<file path="src/rtl/rs_latch_ctrl.sv">
// Arbitrated two-requester controller that writes an external NAND RS latch
// with a timed active-low pulse, lets it settle, then verifies Q.
module rs_latch_ctrl #(
    parameter int PULSE_W  = 2,
    parameter int SETTLE_W = 3
) (
    input  logic clk,
    input  logic rst,
    input  logic req0_valid,
    input  logic req0_val,
    output logic req0_ready,
    input  logic req1_valid,
    input  logic req1_val,
    output logic req1_ready,
    output logic s_n,
    output logic r_n,
    input  logic q,
    output logic busy,
    output logic done,
    output logic err,
    output logic owner
);

    typedef enum logic [1:0] {IDLE, PULSE, SETTLE, CHECK} state_t;

    state_t     state, state_nx;
    logic [3:0] cnt, cnt_nx;
    logic       val_r, val_nx;
    logic       owner_nx;
    logic       q_m, q_s;
    logic       grant0, grant1;

    // q is asynchronous to clk, so it only enters the FSM through two flops.
    always_ff @(posedge clk or posedge rst) begin
        if (rst) begin
            q_m <= 1'b0;
            q_s <= 1'b0;
        end else begin
            // NOTE: non-blocking assignments let q_m and q_s form a real
            // two-stage pipeline; blocking ones would collapse it to one flop.
            q_m <= q;
            q_s <= q_m;
        end
    end

    // NOTE: every always_comb output gets a default first, so no path through
    // the case statement can leave one unassigned and infer a latch.
    always_comb begin
        state_nx = state;
        cnt_nx   = cnt;
        val_nx   = val_r;
        owner_nx = owner;
        grant0   = 1'b0;
        grant1   = 1'b0;
        unique case (state)
            IDLE: begin
                // A tie goes to the requester that was not served last.
                grant0 = req0_valid && (!req1_valid || owner);
                grant1 = req1_valid && (!req0_valid || !owner);
                if (grant0 || grant1) begin
                    state_nx = PULSE;
                    cnt_nx   = 4'(PULSE_W - 1);
                    val_nx   = grant0 ? req0_val : req1_val;
                    owner_nx = grant1;
                end
            end
            PULSE: begin
                if (cnt == 4'd0) begin
                    state_nx = SETTLE;
                    cnt_nx   = 4'(SETTLE_W - 1);
                end else begin
                    cnt_nx = cnt - 4'd1;
                end
            end
            SETTLE: begin
                if (cnt == 4'd0) state_nx = CHECK;
                else             cnt_nx   = cnt - 4'd1;
            end
            CHECK:   state_nx = IDLE;
            default: state_nx = IDLE;
        endcase
    end

    // NOTE: the asynchronous reset forces the latch drive inactive the moment
    // rst rises, without waiting for a clock edge.
    always_ff @(posedge clk or posedge rst) begin
        if (rst) begin
            state <= IDLE;
            cnt   <= 4'd0;
            val_r <= 1'b0;
            owner <= 1'b1;
            s_n   <= 1'b1;
            r_n   <= 1'b1;
        end else begin
            state <= state_nx;
            cnt   <= cnt_nx;
            val_r <= val_nx;
            owner <= owner_nx;
            // Decoded from the next state so the drive lines up with PULSE;
            // a single val bit selects the line, so both can never be low.
            s_n   <= !((state_nx == PULSE) && val_nx);
            r_n   <= !((state_nx == PULSE) && !val_nx);
        end
    end

    assign req0_ready = grant0 && !rst;
    assign req1_ready = grant1 && !rst;
    assign busy       = (state != IDLE);
    assign done       = (state == CHECK);
    assign err        = done && (q_s != val_r);

endmodule

</file>
<file path="config.mk">
export PLATFORM = asap7
export DESIGN_NAME = rs_latch_ctrl
export DESIGN_NICKNAME = d
export VERILOG_FILES = /design/src/rtl/rs_latch_ctrl.sv
export SDC_FILE = /design/constraint.sdc
export NUM_CORES = 1
export LEC_CHECK = 0
export BUFFER_PORTS_ARGS = -buffer_cell BUFx4_ASAP7_75t_R
export CAP_MARGIN = 15
export CORE_MARGIN = 2
export CORE_UTILIZATION = 53
export CORNER = WC
export CTS_CLUSTER_SIZE = 28
export DETAILED_ROUTE_END_ITERATION = 7
export GPL_TIMING_DRIVEN = 0
export PLACE_DENSITY = 0.88
export SLEW_MARGIN = 15
export SYNTH_ARGS = -nofsm -noshare
export SYNTH_HDL_FRONTEND = slang
export SYNTH_SLANG_ARGS = --single-unit
</file>
<file path="constraint.sdc">
# times in ps, capacitances in fF
create_clock -name clk -period 330 [get_ports clk]
set_input_delay 66 -clock clk [delete_from_list [all_inputs] [get_ports clk]]
set_output_delay 66 -clock clk [all_outputs]
set_load 1 [all_outputs]
</file>
==> results by group, run 1 <==
STA
  – Fin crit period: 362.0 ps
  – Fin crit share: 109.7%
  – Slew HR: 40.07%
  – Post-route setup slack: -32.05 ps
  – Worst slew pin tran: around 190 ps
  – Pins Over Slew Limit: 0
  – Final clock skew: 4.026 ps
  – RSZ-0062 raised after global routing: yes
  – Max Freq: around 2800 MHz
  – Final setup violation count: 6
  – Final hold viol count: 0

Final layout
  – Commonest cells after routing, fill and taps aside: 14 x INVx1, 12 x DFFASRHQNx1, 12 x TIEHIx1
  – Non-filler cells, final: ~140
  – Fraction of layout cells with a size suffix above 1: 44.44%
  – Final #Nets: 116
  – N_diodes: 0
  – Most common cell after layout, fill and taps aside: INVx1
  – Area Overhead vs Synth: 43.76%

Setup path
  – Top delay family on crit path: flip-flops
  – Worst setup EP type: output port
  – CP Data Required Time: 264 ps
  – RR Startpoint: state[1]
  – Setup CP Type: reg2out
  – Critical path's largest stage delay: between 100 and 150 ps
  – Setup slack on the worst flop-to-flop path: -22 ps
  – CP Launch Type: flip-flop
  – Slowest CP cell: DFFASRHQNx1
  – Worst-path cell chain: BUFx3, OA21x2, AND3x1, BUFx4f
  – WP buf/inv: 2
  – Reg2reg end: cnt[1]
  – Worst-path fanout max: 3
  – CP startpoint: owner
  – FF-to-FF path depth: 5
  – WP data arrival: slightly below 300 ps

Floorplan
  – Die height: 8.254 microns
  – DIE AREA: between 60 and 70 sq um
  – Core area: about 17 sq um
  – Die width: ~8.3 microns
  – I/O pin total: 15
  – Row Count: 15
  – Initial Util: between 50 and 60%

Clocking
  – Clk sink count: 12
  – Worst-skew pair later-pin latency: between 50 and 60 ps
  – Clock Path Buffers: 2
  – CTS tree: built
  – Hold_buf cts: 0
  – H-Tree Depth: 1
  – CTS Buf Count: 3
  – CTS clk-pin slew, worst paths: about 34 ps
  – Clock Tree Root: BUFx2

GRT
  – M3 Use GR: about 8.3%
  – GRT Util Overall: about 3.7%
  – Largest net degree at the start of global routing: 15
  – Vias in the first global route: between 600 and 700
  – GRT M4 Usage: under 10%
  – GRT Residual Overflow: 0
  – Gr busiest metal: M3
  – M2 Use GR: 6.656%
  – First-pass GRT wire length: around 320 microns

Run status
  – Failing checks: negative setup slack
  – Status: complete, but fails checks

Drt
  – M4 routed WL: between 20 and 25 microns
  – DRC: 0
  – M3 wire length: ~110 microns
  – Drt total wl: 206 microns
  – Wire length on M2: between 60 and 70 microns
  – Antenna-violating nets left: 0
  – DRT iter0 DRCs: 24
  – Iteration count of the initial detailed-routing pass: 2
  – Via density: 5.558
  – Via count: 767
  – WL/cell: around 1.5 microns

Worst hold path
  – HP Class: in2reg
  – Hold wc startpoint: q
  – Hold EP: q_m
  – Worst Hold Depth: 1

Synth
  – FFs w/ async S/R, synth: 100.0%
  – Mapped Area: 9.594 sq um
  – Register area share after synthesis: 47.42%
  – Primary FF master, synth: DFFASRHQNx1
  – Ys Warns: 1
  – Cells after Synth: between 60 and 70
  – #FFs+latches synth: 12
  – Syn Area/Cell: roughly 0.14 sq um
  – Library cells used by synthesis: 25

Power and ir drop
  – Worst VDD drop: around 0.0049 V
  – Power per cell area: 14,980 nW/um^2
  – Static Leak: around 0.14 uW

Run
  – Max Cap Violations: 0

Place
  – Placer Congestion: slightly below 0.5
  – Number of buffers added on ports: 14
  – Placement Setup Slack: -30.05 ps
  – Placed Cells: between 100 and 150
  – Detailed Place HPWL: around 150 microns
## metal layers
metal,vias up,share of wire [%]
M7,-,0
M6,0,0
M5,0,5.3
M4,13,11
M3,63,52
M2,401,31
M1,290,-
## Yosys cell counts (2+ instances only)
cell,count,area (sq um)
DFFASRHQNx1,12,4.549
AND3x1,5,0.4374
OA21x2,8,0.8165
NOR2x1,4,0.3499
AO21x1,5,0.4374
INVx1,15,0.6561
OR3x1,2,0.1750
## stage by stage
| step | hold slack [ps] | setup TNS, ps | util, % | instance area [sq um] | power (uW) |
|---|---|---|---|---|---|
| 4_1_cts | 12.58 | -112.4 | 79.31 | 13.36 | 195.8 |
| 6_report | 13.96 | -125.3 | 81.90 | 13.79 | 206.6 |
| 3_5_place_dp | 71.06 | -59.26 | 73.51 | 12.38 | 158.4 |
| 3_3_place_gp | 69.37 | -52.75 | 73.51 | 12.38 | 155.8 |
| 5_1_grt | 7.274 | -205.9 | 81.90 | 13.79 | 214.8 |
| 2_1_floorplan | 47.14 | 0 | - | 10.07 | 135.4 |
## registers in the layout (all words and copies together) (netlist names)
register  flops
q_s           1
owner         1
s_n           1
r_n           1
cnt           4
val_r         1
q_m           1
state         2
## worst reg2reg max path, stage delays in order (launching register included)
cell         delay, ps
DFFASRHQNx1        116
BUFx3               45
BUFx6f              24
XNOR2x2             60
OR4x1               64
OAI21x1             16
## power by group
group	internal [uW]	switching [uW]	total [uW]	leakage [uW]
logic	71.1	53.9	125	0.109
clock network	15.2	10.9	26.0	0.00613
registers	46.3	9.13	55.5	0.0288
total	133	73.8	207	0.144
## cell type report
type,count,area [sq um]
Buffer,1,0.1458
Clock buffer,4,0.3937
Fill cell,75,3.047
Inverter,17,0.8165
Multi-Input combinational cell,38,4.112
Sequential cell,12,4.549
Tap cell,30,0.8748
Tie cell,12,0.5249
Timing Repair Buffer,24,2.377
## timing repair
| action | CTS | global route |
|---|---|---|
| endpoints found under the hold margin | 0 | 0 |
| gates resized for setup | 5 | 5 |
| gates cloned | 0 | 0 |
| setup buffers | 6 | 4 |
| pin swaps | 2 | 3 |
| endpoints found under the setup margin | 5 | 6 |
## cells by family after synthesis
family	count (synthesis)	synth area share, %
and+or+nand+nor	16	15.50
DFF	12	47.42
buffers and inverters	18	9.878
AOI/OAI and AO/OA	20	23.40
xor gates and xnor gates	2	3.343
other	1	0.4559
## worst max path at each step
stage | end | slack (ps) | cells past startpoint
finish | req1_ready | -32 | 4
global placement | req0_ready | -26 | 4
floorplan | r_n | 23 | 5
detailed placement | req0_ready | -30 | 4
global route | err | -43 | 3
CTS | req0_ready | -33 | 4
Power figures use the tool's default switching activity.
==> run 2, diff against run 1 <==
- CORE_MARGIN: 2 -> not set
- PLACE_DENSITY: 0.88 -> 0.77
- RECOVER_POWER: not set -> 50
==> results by group, run 2 (synthesized netlist as in run 1, its figures left out) <==
Run status
  – Status: complete, but fails checks
  – Failing checks: negative setup slack

Worst hold path
  – Hold wc startpoint: q
  – Hold EP: q_m
  – HP Class: in2reg
  – Worst Hold Depth: 1 (unchanged)

Final layout
  – Final #Nets: 117 (+0.86%)
  – Biggest regs: cnt x4, state x2
  – Area Overhead vs Synth: 44.68%
  – N_diodes: 0 (unchanged)
  – Max reg flops: 4 (unchanged)
  – Core Util, Final: 81.37% (-0.54 points)
  – Largest Register: cnt
  – Final-layout fill cell count: 85 (+13%)
  – Fraction of layout cells with a size suffix above 1: 44.04% (-0.41 points)
  – Commonest cells after routing, fill and taps aside: 15 x INVx1, 12 x DFFASRHQNx1, 12 x TIEHIx1
  – Most common cell after layout, fill and taps aside: INVx1

Drt
  – DRC: 0 (unchanged)
  – Iteration count of the initial detailed-routing pass: 3 (+1)
  – WL/cell: 1.266 microns (-15%)
  – DRT iter0 DRCs: 7 (-71%)
  – Via density: 5.122 (-7.8%)
  – Antenna-violating nets left: 0 (unchanged)
  – Drt total wl: 176 microns (-15%)
  – M3 wire length: 95 microns (-12%)
  – Via count: 712 (-7.2%)
  – M4 routed WL: 15 microns (-32%)
  – Wire length on M2: 56 microns (-11%)

Clocking
  – Clock Path Buffers: 2 (unchanged)
  – Clock Tree Root: BUFx2
  – CTS clk-pin slew, worst paths: 31 ps (-3 ps)
  – Worst-skew pair later-pin latency: 60 ps (about the same)
  – H-Tree Depth: 1 (unchanged)
  – Clk sink count: 12 (unchanged)
  – Hold_buf cts: 0 (unchanged)
  – CTS Buf Count: 3 (unchanged)
  – CTS tree: built

Floorplan
  – DIE AREA: 39.11 sq um (-43%)
  – Core area: 17.06 sq um (+1.3%)
  – Initial Util: 56.24% (-0.73 points)
  – I/O pin total: 15 (unchanged)
  – Die height: 6.254 microns (-24%)
  – Row Count: 15 (unchanged)
  – Die width: 6.254 microns (-24%)

STA
  – Worst slew pin tran: 185.1 ps (-6.682 ps)
  – Pins Over Slew Limit: 0 (unchanged)
  – Max Freq: 2800 MHz (+1.4%)
  – Slew HR: 42.15% (+2.1 points)
  – RSZ-0062 raised after global routing: yes
  – Final setup violation count: 9 (+3)
  – Fin crit period: 357.1 ps (-4.928 ps)
  – Fin crit share: 108.2% (-1.5 points)
  – Final clock skew: 5.195 ps (+1.169 ps)
  – Post-route setup slack: -27.12 ps (+4.928 ps)
  – Final hold viol count: 0 (unchanged)
  – Final setup TNS: -117.1 ps (+8.255 ps)

Setup path
  – RR Startpoint: state[1]
  – Reg2reg end: cnt[1]
  – CP Launch Type: flip-flop
  – CP Data Required Time: 264 ps (about the same)
  – Worst setup EP type: output port
  – Setup slack on the worst flop-to-flop path: -17 ps (+5 ps)
  – FF-to-FF path depth: 4 (-1)
  – Setup CP Type: reg2out
  – WP data arrival: 291 ps (-5 ps)
  – Worst-path fanout max: 4 (+1)

Run
  – Max Cap Violations: 0 (unchanged)

GRT
  – Largest net degree at the start of global routing: 15 (unchanged)
  – First-pass GRT wire length: 283 microns (-10%)
  – GRT Residual Overflow: 0 (unchanged)
  – Gr busiest metal: M3
  – GRT M4 Usage: 3.360% (+2.2 points)
  – Vias in the first global route: 704 (+3.2%)
  – M2 Use GR: 11.16% (+4.5 points)
  – M3 Use GR: 14.14% (+5.9 points)
  – GRT Util Overall: 6.251% (+2.6 points)

Place
  – Detailed Place HPWL: 128.9 microns (-15%)
  – Placer Congestion: 0.4815 (-2.3%)
  – Number of buffers added on ports: 14 (unchanged)

Power and ir drop
  – Power per cell area: 15,180 nW/um^2 (+1.3%)
  – Worst VDD drop: 0.005330 V (+9.3%)
  – Static Leak: 0.1452 uW (+1.1%)
-- run 2: changes by cell type in the layout (fill, tap and decap cells not counted) --
cell | previous run | this run
BUFx3 | 2 | 3
BUFx4f | 2 | 3
BUFx4 | 10 | 9
INVx1 | 14 | 15
INVx2 | 2 | 1
-- run 2: stage by stage --
stage / std cells / setup slack, ps / instance area (sq um) / hold slack, ps / power, uW
after global routing: 139 / -35.59 / 13.88 / 13.55 / 216.9
final: 139 / -27.12 / 13.88 / 16.36 / 210.7
after floorplan: 80 / 22.98 / 10.07 / 47.14 / 135.4
after global placement: 124 / -26.72 / 12.38 / 69.50 / 155.9
after CTS: 135 / -27.40 / 13.54 / 16.45 / 201.2
after detailed placement: 124 / -29.49 / 12.38 / 70.45 / 158.1
-- run 2: power breakdown --
group          internal [uW]  total (uW)  switching, uW
combinational           74.5         130           54.9
clock                   15.2        25.6           10.5
sequential              46.3        55.5           9.13
-- run 2: routing by layer --
metal / share of wire, % / vias up
M4: 8.5 / 10
M1: - / 292
M6: 0 / 0
M7: 0 / -
M2: 32 / 381
M5: 4.0 / 0
M3: 54 / 29
-- run 2: area by class of cell --
| class | instances | area (sq um) | area share, % |
|---|---|---|---|
| clock buffers | 4 | 0.3937 | 2.836 |
| plain buffers | 1 | 0.1458 | 1.050 |
| tie cells | 12 | 0.5249 | 3.782 |
| flip-flops and latches | 12 | 4.549 | 32.77 |
| inverters | 17 | 0.8019 | 5.777 |
| multi-input cells | 38 | 4.112 | 29.62 |
| well taps | 30 | 0.8748 | 6.303 |
| repair buffers | 25 | 2.479 | 17.86 |
-- run 2: how the worst max path moves through the flow --
stage                     slack, ps      from  cells past startpoint    endpoint
final                           -27  state[1]                      3  req0_ready
after global routing            -36  state[1]                      3  req1_ready
after CTS                       -27  state[1]                      3  req1_ready
after detailed placement        -29       rst                      4  req1_ready
after global placement          -27       rst                      4  req1_ready
after floorplan                  23  state[1]                      5         r_n
-- run 2: repair_timing --
action	4_1_cts	5_1_grt
resized for setup	9	2
setup endpoints to repair	5	9
pin swaps	1	1
setup buffers	7	4
endpoints found under the hold margin	0	0
-- run 2: critical path, cell delays in order (launching register included) --
cell and delay, ps:
DFFASRHQNx1 122, AND2x4 53, AND3x1 29, BUFx4f 28
